<file path="src/rtl/mfm_encoder.sv">
// MFM write encoder: single-byte holding register feeding a 16-cell shifter.
// Each byte becomes (clock, data) cell pairs, MSB first; each cell lasts
// CELL_CYCLES clocks, and a 1-cell drives mfm_out high for PULSE_CYCLES clocks.
module mfm_encoder #(
    parameter int CELL_CYCLES  = 5,
    parameter int PULSE_CYCLES = 2
) (
    input  logic       clk_50,
    input  logic       reset_n,
    input  logic [7:0] data_in,
    input  logic       data_valid,
    input  logic       mark_in,
    output logic       data_ready,
    output logic       mfm_out,
    output logic       write_gate,
    output logic       underrun
);

    localparam int CW = (CELL_CYCLES > 1) ? $clog2(CELL_CYCLES) : 1;

    typedef enum logic {IDLE, ACTIVE} state_t;

    state_t          r_state, w_state_nxt;
    logic [7:0]      r_hold_data;
    logic            r_hold_mark;
    logic            r_hold_full, w_hold_full_nxt;
    logic [15:0]     r_shift, w_shift_nxt;
    logic [CW-1:0]   r_cnt, w_cnt_nxt;
    logic [3:0]      r_idx, w_idx_nxt;
    logic            r_prev, w_prev_nxt;
    logic            r_ready, r_mfm, r_wg, r_underrun;
    logic            w_mfm_nxt, w_wg_nxt, w_underrun_nxt;
    logic            w_accept, w_cell_wrap, w_load, w_stop;

    // Expand a byte into clock/data cell pairs; pair for bit 7 sits in [15:14].
    function automatic logic [15:0] encode(input logic [7:0] d, input logic m, input logic p);
        logic [8:0]  ext;
        logic [15:0] cells;
        ext   = {p, d};
        cells = '0;
        for (int unsigned i = 0; i < 8; i++) begin
            cells[2*i]   = ext[i];
            cells[2*i+1] = ~ext[i+1] & ~ext[i] & ~(m && (i == 2));
        end
        return cells;
    endfunction

    assign w_accept    = data_valid & r_ready;
    assign w_cell_wrap = (r_cnt == CW'(CELL_CYCLES - 1));

    // State register plus datapath and registered outputs.
    always_ff @(posedge clk_50) begin
        if (!reset_n) begin
            r_state     <= IDLE;
            r_hold_data <= '0;
            r_hold_mark <= 1'b0;
            r_hold_full <= 1'b0;
            r_shift     <= '0;
            r_cnt       <= '0;
            r_idx       <= '0;
            r_prev      <= 1'b0;
            r_ready     <= 1'b1;
            r_mfm       <= 1'b0;
            r_wg        <= 1'b0;
            r_underrun  <= 1'b0;
        end else begin
            r_state     <= w_state_nxt;
            if (w_accept) begin
                r_hold_data <= data_in;
                r_hold_mark <= mark_in;
            end
            r_hold_full <= w_hold_full_nxt;
            r_shift     <= w_shift_nxt;
            r_cnt       <= w_cnt_nxt;
            r_idx       <= w_idx_nxt;
            r_prev      <= w_prev_nxt;
            r_ready     <= ~w_hold_full_nxt;
            r_mfm       <= w_mfm_nxt;
            r_wg        <= w_wg_nxt;
            r_underrun  <= w_underrun_nxt;
        end
    end

    // Next state: load whenever the holder is full at IDLE or at end of cell 15.
    always_comb begin
        w_state_nxt = r_state;
        w_load      = 1'b0;
        w_stop      = 1'b0;
        case (r_state)
            IDLE: begin
                if (r_hold_full) begin
                    w_state_nxt = ACTIVE;
                    w_load      = 1'b1;
                end
            end
            ACTIVE: begin
                if (w_cell_wrap && (r_idx == 4'd15)) begin
                    if (r_hold_full) begin
                        w_load = 1'b1;
                    end else begin
                        w_state_nxt = IDLE;
                        w_stop      = 1'b1;
                    end
                end
            end
            default: w_state_nxt = IDLE;
        endcase
    end

    // Datapath next values: shifter, cell counter/index, prev bit, holder flag.
    always_comb begin
        w_shift_nxt     = r_shift;
        w_cnt_nxt       = r_cnt;
        w_idx_nxt       = r_idx;
        w_prev_nxt      = r_prev;
        w_hold_full_nxt = r_hold_full;
        if (w_load) begin
            w_shift_nxt     = encode(r_hold_data, r_hold_mark, r_prev);
            w_cnt_nxt       = '0;
            w_idx_nxt       = '0;
            w_prev_nxt      = r_hold_data[0];
            w_hold_full_nxt = 1'b0;
        end else if (w_stop) begin
            w_cnt_nxt  = '0;
            w_idx_nxt  = '0;
            w_prev_nxt = 1'b0;
        end else if (r_state == ACTIVE) begin
            if (w_cell_wrap) begin
                w_cnt_nxt = '0;
                w_idx_nxt = r_idx + 4'd1;
            end else begin
                w_cnt_nxt = r_cnt + CW'(1);
            end
        end
        // Accept never coincides with a load: data_ready is low while full.
        if (w_accept) begin
            w_hold_full_nxt = 1'b1;
        end
    end

    // Outputs computed from next-cycle values so the first cell shows right after load.
    always_comb begin
        w_wg_nxt       = (w_state_nxt == ACTIVE);
        w_mfm_nxt      = w_wg_nxt && w_shift_nxt[4'd15 - w_idx_nxt]
                         && (w_cnt_nxt < CW'(PULSE_CYCLES));
        w_underrun_nxt = w_stop;
    end

    assign data_ready = r_ready;
    assign mfm_out    = r_mfm;
    assign write_gate = r_wg;
    assign underrun   = r_underrun;

endmodule

</file>
<file path="config.mk">
export PLATFORM = ihp-sg13g2
export DESIGN_NAME = mfm_encoder
export DESIGN_NICKNAME = d
export VERILOG_FILES = /design/src/rtl/mfm_encoder.sv
export SDC_FILE = /design/constraint.sdc
export NUM_CORES = 1
export LEC_CHECK = 0
export ABC_AREA = 1
export BUFFER_PORTS_ARGS = -buffer_cell sg13g2_buf_1
export CORE_MARGIN = 30
export CORE_UTILIZATION = 45
export DETAILED_ROUTE_END_ITERATION = 10
export GPL_TIMING_DRIVEN = 0
export PLACE_DENSITY = 0.67
export SETUP_SLACK_MARGIN = 0.5
export SLEW_MARGIN = 10
export SYNTH_ARGS = -nofsm -noshare
export SYNTH_HDL_FRONTEND = slang
export SYNTH_SLANG_ARGS = --single-unit
</file>
<file path="constraint.sdc">
create_clock -name clk_50 -period 1.4 [get_ports clk_50]
set_clock_uncertainty 0.15 [all_clocks]
set_input_delay 0.21 -clock clk_50 [delete_from_list [all_inputs] [get_ports clk_50]]
set_output_delay 0.21 -clock clk_50 [all_outputs]
set_load 0.01 [all_outputs]
</file>
==> run metrics, run 1 <==
dpl hpwl 4.837 mm; first-pass GRT wire length 11.19 mm; Yosys reg bits 38; die area 0.02172 mm²; Worst setup EP type register; fillers 345; multi-input logic area 0.001593 mm²; cell leakage power 184.6 nW; failing checks setup timing; most common cell after layout, fill and taps aside buf_1; slew margin rel. 90.05%; mux cell area share after synthesis 0%; clock root buffer buf_4; Simple-Gate Fraction of Synth Area 26.93%; CTS max path bufs 2; final hold violation count 0; share of cells above drive strength 1 30.05%; Area Growth Syn to Fin 52.85%; Storage cell area 0.001872 mm²; GR Util All Layers 4.615%; post-place setup slack -506.1 ps; Starting Density 45.50%; clock sink count 38; CTS HTree Levels 3; fmax 615.1 MHz; power density cells 461.4 mW/mm²; Placer Congestion 0.4922; Cell Rows 23; Slew Limit Fails 0; Yosys warnings 1; XOR/XNOR Fraction of Synth Area 0.8448%; initial antenna violation count 0; die span in x 147.4 µm; largest net degree at the start of global routing 9; # Taps 0; peak supply drop 6181 µV; CTS tree done; kind of critical path register to register; Routed WL per cell 21.25 µm; GRT Residual Overflow 0; Critical Path RT 1360 ps; RSZ-0062 raised after global routing true; Clock transition at path regs 50 ps; GRT busiest layer Metal2; Post-Syn Instances 230; number of vias per cell 5.227; Pre-Repair DR Iteration Count 4; Final setup violation count 6; Post-Syn Area per Cell 14.94 µm²; final cell utilization of the core 69.54%; Initial DRC Count 120; max-fanout violation count 0; max_cap viols 0; Final nets 373; Final period util 116.1%; CTS buffer count 9; Hold Crit Class input pin to register; startpoint types register; final total power 2.424 mW; Metal2 usage 12.43%; Crit Path Max Fanout 5; ys flop type dfrbpq_1; Syn Std Cell Area 0.003436 mm²; Core Area 0.007553 mm²; number of global-route vias before repair 1,801; Vias 1,913; Compound-Gate Fraction of Synth Area 11.35%; DRC 0; Routed Antenna Nets 0; critical path arrival 1580 ps; combinational family with the most area after synthesis simple AND/OR/NAND/NOR gates; final cell count without fillers 366; crit path time final 1626 ps; most frequent cells in the layout buf_1 (65), tiehi (38), nand2_1 (33); grt Metal3 use 6.441%; run status finished, violations left; Routed WL 7.777 mm; Distinct cells, synth 24; num ports 16; hold_buf cts 0; # placed instances 290; slew at the pin closest to its max-slew limit 249.4 ps; worst skew pair latency 230 ps; final worst slack -225.7 ps; Die H 147.4 µm; grt Metal4 use 0.3348%; Port-buffer cells 15; sequential-to-total area share from yosys stat 54.17%; # diodes 0
critical path: stages (launching register included):
cell and delay, ps:
dfrbpq_2 200, nor3_2 130, buf_2 130, nand3_1 130, nand2_1 80, nand2_1 80
nor2_2 130, nand2_1 100, nand2_1 60, a21oi_1 70, nand2_1 60, nand3_1 110
a21oi_2 70
synthesized netlist by cell type (2+ instances only):
master / n / area share (%)
nor2_1: 25 / 5.3
buf_1: 4 / 0.84
dfrbpq_1: 38 / 54
nand3_1: 19 / 5.0
nand2_1: 50 / 11
nor4_1: 2 / 0.63
nand2b_2: 2 / 0.84
nor3_1: 5 / 1.3
nand4_1: 2 / 0.63
inv_1: 24 / 3.8
o21ai_1: 11 / 2.9
nand2_2: 3 / 0.95
buf_4: 3 / 1.3
a21oi_1: 32 / 8.4
cell families after synthesis:
| group | after synthesis |
|---|---|
| AO/OA/AOI/OAI | 43 |
| XOR/XNOR | 2 |
| buffers and inverters | 33 |
| flip-flops | 38 |
| other | 1 |
| AND/OR/NAND/NOR | 113 |
where the power goes:
| part | total [mW] | internal, mW | switching [mW] |
|---|---|---|---|
| registers | 1.56 | 1.54 | 0.0205 |
| clock network | 0.539 | 0.280 | 0.259 |
| logic | 0.328 | 0.171 | 0.158 |
| total | 2.42 | 1.99 | 0.437 |
timing repair:
action / CTS / global route
setup buffers: 39 / 21
resized for setup: 53 / 56
pin swaps: 17 / 23
cloned: 0 / 0
endpoints found under the setup margin: 39 / 41
path summary, 6_finish.rpt:
check	cells after the start	slack, ps	start	to
setup reg to reg	12	-230	r_cnt[0]	mfm_out
setup / recovery	12	-230	r_cnt[0]	mfm_out
hold reg to reg	2	150	r_shift[4]	r_shift[4]
hold / removal	3	40	data_in[6]	r_hold_data[6]
final cells by class:
class,instances,share of cell area (%)
Clock inverter,2,0.2073
Inverter,25,2.798
Sequential cell,38,35.65
Clock buffer,14,3.178
Multi-Input combinational cell,158,30.33
Tie cell,38,5.250
Buffer,8,2.902
Timing Repair Buffer,83,19.69
per-layer routing:
| metal | wire length, µm | share of wire, % |
|---|---|---|
| Metal5 | 10 | 0.13 |
| Metal4 | 345 | 4.4 |
| Metal3 | 2903 | 37 |
| Metal2 | 4518 | 58 |
registers in the layout, indices dropped and copies added (netlist names):
name and cells:
r_prev 1, write_gate 1, r_hold_mark 1, r_idx 4, r_shift 16, r_hold_data 8
mfm_out 1, r_hold_full 1, data_ready 1, r_cnt 3, underrun 1
stage by stage:
| stage | hold WS [ps] | instance area [µm²] | setup TNS (ps) |
|---|---|---|---|
| CTS | 8.593 | 4739 | -188.9 |
| global placement | 130.9 | 3856 | -263.5 |
| global route | 35.05 | 5253 | -1409 |
| detailed placement | 133.3 | 3914 | -1892 |
| floorplan | 116.0 | 3747 | 0 |
| finish | 36.82 | 5253 | -670.3 |
Note: power is estimated with default switching activity, not from simulation.
==> run 2, diff against run 1 <==
==> constraint.sdc (replaced) <==
create_clock -name clk_50 -period 1.4 [get_ports clk_50]
set_clock_uncertainty 0.15 [all_clocks]
set_input_delay 0.14 -clock clk_50 [delete_from_list [all_inputs] [get_ports clk_50]]
set_output_delay 0.14 -clock clk_50 [all_outputs]
set_load 0.01 [all_outputs]
==> run metrics, run 2 (synthesis results as in run 1) <==
Critical Path RT 1360 ps (about the same); reg2reg start r_cnt[0]; GRT Residual Overflow 0 (unchanged); Area Growth Syn to Fin 54.96%; multi-input logic area 0.001560 mm² (-2.1%); number of vias per cell 5.236 (+0.18%); Metal4 WL 457 µm (+32%); Pre-Repair DR Iteration Count 4 (unchanged); worst hold slack 37.67 ps (+0.8482 ps); hold_sp reset_n; cell family with most CP delay simple AND/OR/NAND/NOR gates; worst skew pair latency 230 ps (about the same); worst reg2reg setup slack -220 ps (about the same); num ports 16 (unchanged); DRT Metal2 WL 4.536 mm (+0.40%); Hold Crit Class input pin to register; Routed WL per cell 21.08 µm (-0.80%); CTS HTree Levels 3 (unchanged); Vias 1,974 (+3.2%); Storage cell area 0.001872 mm² (unchanged); share of cells above drive strength 1 26.79% (-3.3 points); Worst setup EP type register; CTS max path bufs 2 (unchanged); final hold violation count 0 (unchanged); Most flops, register r_shift; final worst slack -223.7 ps (+1.949 ps); clock root buffer buf_4; max-fanout violation count 0 (unchanged); Placer Congestion 0.4922 (unchanged); number of global-route vias before repair 1,831 (+1.7%); peak supply drop 4965 µV (-20%); die span in x 147.4 µm (unchanged); Slew Limit Fails 0 (unchanged); Core Area 0.007553 mm² (unchanged); most frequent cells in the layout buf_1 (69), tiehi (38), nand2_1 (33); Routed Antenna Nets 0 (unchanged); max reg flops 16 (unchanged); initial antenna violation count 0 (unchanged); most common cell after layout, fill and taps aside buf_1; Clock transition at path regs 50 ps (about the same); hold depth 3 (unchanged); Crit Path Max Fanout 5 (unchanged); kind of critical path register to register; slew at the pin closest to its max-slew limit 248.0 ps (-1.410 ps); hold path endpoint r_shift[11]; WL Metal3 2.943 mm (+1.4%); Starting Density 45.50% (unchanged); Cell Rows 23 (unchanged); Routed WL 7.947 mm (+2.2%); failing checks setup timing; Initial DRC Count 140 (+17%); CP Buf/Inv Count 1 (unchanged); first-pass GRT wire length 11.49 mm (+2.7%); CTS tree done; largest net degree at the start of global routing 9 (unchanged); Die H 147.4 µm (unchanged); CTS buffer count 9 (unchanged); worst setup path start r_cnt[0]; cell mode on critical path nand2_1; startpoint types register; clock sink count 38 (unchanged); fillers 328 (-4.9%); # Taps 0 (unchanged); R2R depth 12 (unchanged); Final nets 384 (+2.9%); slowest CP cell dfrbpq_2; # diodes 0 (unchanged); dpl hpwl 4.837 mm (unchanged); DRC 0 (unchanged); die area 0.02172 mm² (unchanged); Port-buffer cells 15 (unchanged); highest metal used Metal5; Largest regs r_shift x16, r_hold_data x8, r_idx x4; max_cap viols 0 (unchanged); crit path cell chain nor3_2 > buf_2 > nand3_1 > nand2_1 > nand2_1 > nor2_2 > nand2_1 > nand2_1 > a21oi_1 > nand2_1 > nand3_1 > a21oi_2; Final period util 116.0% (-0.14 points); Final setup violation count 6 (unchanged); crit path time final 1624 ps (-1.949 ps); GR Util All Layers 4.748% (+0.13 points); cell leakage power 183.4 nW (-0.64%); setup_tns -626.6 ps (+43.75 ps); Worst R2R End mfm_out; fmax 615.9 MHz (+0.12%); RSZ-0062 raised after global routing true; power density cells 455.6 mW/mm² (-1.3%); Critical Path Max Stage Delay 200 ps (about the same); run status finished, violations left; critical path arrival 1580 ps (about the same); slew margin rel. 90.11% (about the same)
run 2: changes by cell type in the layout (fill, tap and decap cells not counted), sizes merged:
cell and delta:
buf +1, dlygate4sd3 +10
run 2: repair_timing:
item / in CTS / in global routing
pin swaps: 17 / 21
resized for setup: 52 / 44
hold endpoints to repair: 11 / 0
setup endpoints to repair: 38 / 35
setup buffers: 39 / 22
hold buffers: 10 / 0
run 2: layout make-up:
class	count	share of cell area [%]
tie cells	38	5.179
inverters	25	2.760
flip-flops and latches	38	35.16
repair buffers	94	21.40
clock inverters	2	0.2044
clock buffers	14	3.135
plain buffers	8	2.862
multi-input cells	158	29.30
run 2: metrics by stage:
stage | instance area, µm² | worst slack, ps | utilization [%] | power (mW) | instances
floorplan | 3747 | 9.705 | - | 1.682 | 267
global placement | 3856 | -263.5 | 51.04 | 1.726 | 282
detailed placement | 3914 | -506.1 | 51.81 | 1.738 | 290
CTS | 4901 | -144.4 | 64.88 | 2.372 | 355
global route | 5325 | -323.5 | 70.50 | 2.512 | 377
finish | 5325 | -223.7 | 70.50 | 2.426 | 377
run 2: report_power, final:
group / internal, mW / switching, mW / total, mW
Sequential: 1.54 / 0.0194 / 1.55
Clock: 0.280 / 0.264 / 0.544
Combinational: 0.173 / 0.154 / 0.327
Total: 1.99 / 0.438 / 2.43
run 2: worst max-delay path by stage:
| stage | to | slack (ps) | cells past startpoint |
|---|---|---|---|
| CTS | mfm_out | -140 | 14 |
| global route | mfm_out | -320 | 15 |
| detailed placement | mfm_out | -510 | 13 |
| global placement | mfm_out | -260 | 12 |
| floorplan | mfm_out | 10 | 12 |
| finish | mfm_out | -220 | 12 |
run 2: metal layers:
metal | vias up | global-route usage [%]
Metal1 | 1031 | -
Metal2 | 873 | 12.97
Metal3 | 68 | 6.490
Metal4 | 2 | 0.3348
Metal5 | - | 0
run 2: worst min-delay path, stage by stage:
cell and delay (ps):
buf_1 70, buf_1 100, and2_1 70
==> run 3, diff against run 2 <==
--- a/config.mk
+++ b/config.mk
@@ -6,12 +6,12 @@
 export NUM_CORES = 1
 export LEC_CHECK = 0
 export ABC_AREA = 1
-export BUFFER_PORTS_ARGS = -buffer_cell sg13g2_buf_1
 export CORE_MARGIN = 30
 export CORE_UTILIZATION = 45
 export DETAILED_ROUTE_END_ITERATION = 10
+export DONT_BUFFER_PORTS = 1
 export GPL_TIMING_DRIVEN = 0
-export PLACE_DENSITY = 0.67
+export RECOVER_POWER = 100
 export SETUP_SLACK_MARGIN = 0.5
 export SLEW_MARGIN = 10
 export SYNTH_ARGS = -nofsm -noshare
==> run metrics, run 3 (synthesis results as in run 1) <==
worst reg2reg setup slack -150 ps (+70 ps); Routed WL per cell 20.98 µm (-0.46%); final hold violation count 0 (unchanged); clock sink count 38 (unchanged); Final period util 110.9% (-5.0 points); Post-DP Area 0.003805 mm² (-2.8%); Clock transition at path regs 40 ps (about the same); # placed instances 275 (-5.2%); first-pass GRT wire length 10.81 mm (-5.9%); worst skew pair latency 220 ps (about the same); Port-buffer cells 0 (-15); Worst R2R End mfm_out; GR Util All Layers 4.464% (-0.28 points); hold depth 2 (-1); slew margin rel. 91.25% (+1.1 points); max_cap viols 0 (unchanged); CTS max path bufs 2 (unchanged); final worst slack -153.1 ps (+70.59 ps); DRC 0 (unchanged); Final nets 349 (-9.1%); Placer Congestion 0.4919 (about the same); Core Area 0.007553 mm² (unchanged); hold_sp reset_n; # diodes 0 (unchanged); most frequent cells in the layout buf_1 (39), tiehi (38), nand2_1 (34); final cell utilization of the core 64.16% (-6.3 points); slew at the pin closest to its max-slew limit 219.5 ps (-28.57 ps); Routed Antenna Nets 0 (unchanged); peak supply drop 6734 µV (+36%); clock root buffer buf_4; num ports 16 (unchanged); hold path endpoint data_ready; Initial DRC Count 72 (-49%); GRT Residual Overflow 0 (unchanged); critical path arrival 1500 ps (-80 ps); Starting Density 45.50% (unchanged); crit path time final 1553 ps (-70.59 ps); RSZ-0062 raised after global routing true; CTS HTree Levels 3 (unchanged); dpl hpwl 4.743 mm (-1.9%); power density cells 485.0 mW/mm² (+6.5%); final cell count without fillers 342 (-9.3%); R2R depth 15 (+3); Vias 1,809 (-8.4%); Pre-Repair DR Iteration Count 4 (unchanged); design area 0.004846 mm² (-9.0%); CTS buffer count 9 (unchanged); run status finished, violations left; cell leakage power 199.3 nW (+8.7%); Largest regs r_shift x16, r_hold_data x8, r_idx x4; fmax 643.9 MHz (+4.5%); share of cells above drive strength 1 24.56% (-2.2 points); Critical Path RT 1340 ps (-20 ps); failing checks setup timing; kind of critical path register to register; Die H 147.4 µm (unchanged); Cell Rows 23 (unchanged); initial antenna violation count 0 (unchanged); setup_tns -153.1 ps (+473.4 ps); Hold Crit Class input pin to register; number of vias per cell 5.289 (+1.0%); max reg flops 16 (unchanged); die span in x 147.4 µm (unchanged); die area 0.02172 mm² (unchanged); Most flops, register r_shift; Worst setup EP type register; Area Growth Syn to Fin 41.02%; number of global-route vias before repair 1,751 (-4.4%); most common cell after layout, fill and taps aside buf_1; fillers 386 (+18%); Slew Limit Fails 0 (unchanged); Routed WL 7.176 mm (-9.7%); largest net degree at the start of global routing 9 (unchanged); Crit Path Max Fanout 3 (-2); Final setup violation count 1 (-5); # Taps 0 (unchanged); startpoint types register; reg2reg start r_cnt[2]; max-fanout violation count 0 (unchanged); CTS tree done; final total power 2.351 mW (-3.1%)
run 3: changes by cell type in the layout (fill, tap and decap cells not counted), sizes merged:
| cell | previous run | this run |
|---|---|---|
| dlygate4sd3 | 10 | 9 |
| dlygate4sd2 | 0 | 1 |
| buf | 106 | 71 |
run 3: worst max path at each step:
stage | from | endpoint | slack [ps] | depth (start not counted)
after floorplan | r_cnt[0] | mfm_out | 10 | 12
after CTS | r_cnt[2] | mfm_out | -180 | 14
after detailed placement | write_gate | mfm_out | -540 | 12
after global routing | r_cnt[0] | mfm_out | -250 | 12
after global placement | r_cnt[0] | mfm_out | -280 | 12
final | r_cnt[2] | mfm_out | -150 | 15
run 3: power breakdown:
part	internal, mW	switching, mW	total [mW]
Clock	0.280	0.254	0.534
Sequential	1.54	0.0213	1.56
Combinational	0.125	0.134	0.260
Total	1.94	0.409	2.35
run 3: critical path: stages, from the launching register on:
cell and delay, ps:
dfrbpq_2 200, inv_4 30, nor3_2 100, nand2_2 90, buf_1 80, a21oi_2 100
buf_8 110, buf_8 70, nand3_1 110, nand3_1 60, nand2_1 50, nand2_1 40
nand2_1 60, nand2_1 40, nand2_1 60, a21oi_2 80
run 3: timing repair:
item / CTS / global route
gates resized for setup: 40 / 43
setup buffers: 18 / 23
hold endpoints to repair: 17 / 0
hold buffers: 10 / 0
endpoints found under the setup margin: 38 / 38
pin swaps: 10 / 16
run 3: final cells by class:
class	count	area [µm²]	area share (%)
Sequential cell	38	1871	38.60
Multi-Input combinational cell	158	1506	31.07
Timing Repair Buffer	59	754.8	15.57
Tie cell	38	275.8	5.691
Clock buffer	14	166.9	3.444
Inverter	25	145.2	2.995
Buffer	8	116.1	2.396
Clock inverter	2	10.89	0.2246
run 3: metal layers:
layer | wire length, µm | GRT usage, % | part of all wire [%]
Metal5 | 20 | 0 | 0.28
Metal4 | 272 | 0.2092 | 3.8
Metal3 | 2808 | 6.587 | 39
Metal2 | 4075 | 11.68 | 57
run 3: metrics by stage:
stage | setup slack, ps | hold WS [ps]
final | -153.1 | 112.3
after global routing | -252.7 | 103.0
after CTS | -178.6 | 23.95
after detailed placement | -542.0 | 93.70
after global placement | -282.3 | 85.00
after floorplan | 9.705 | 75.19
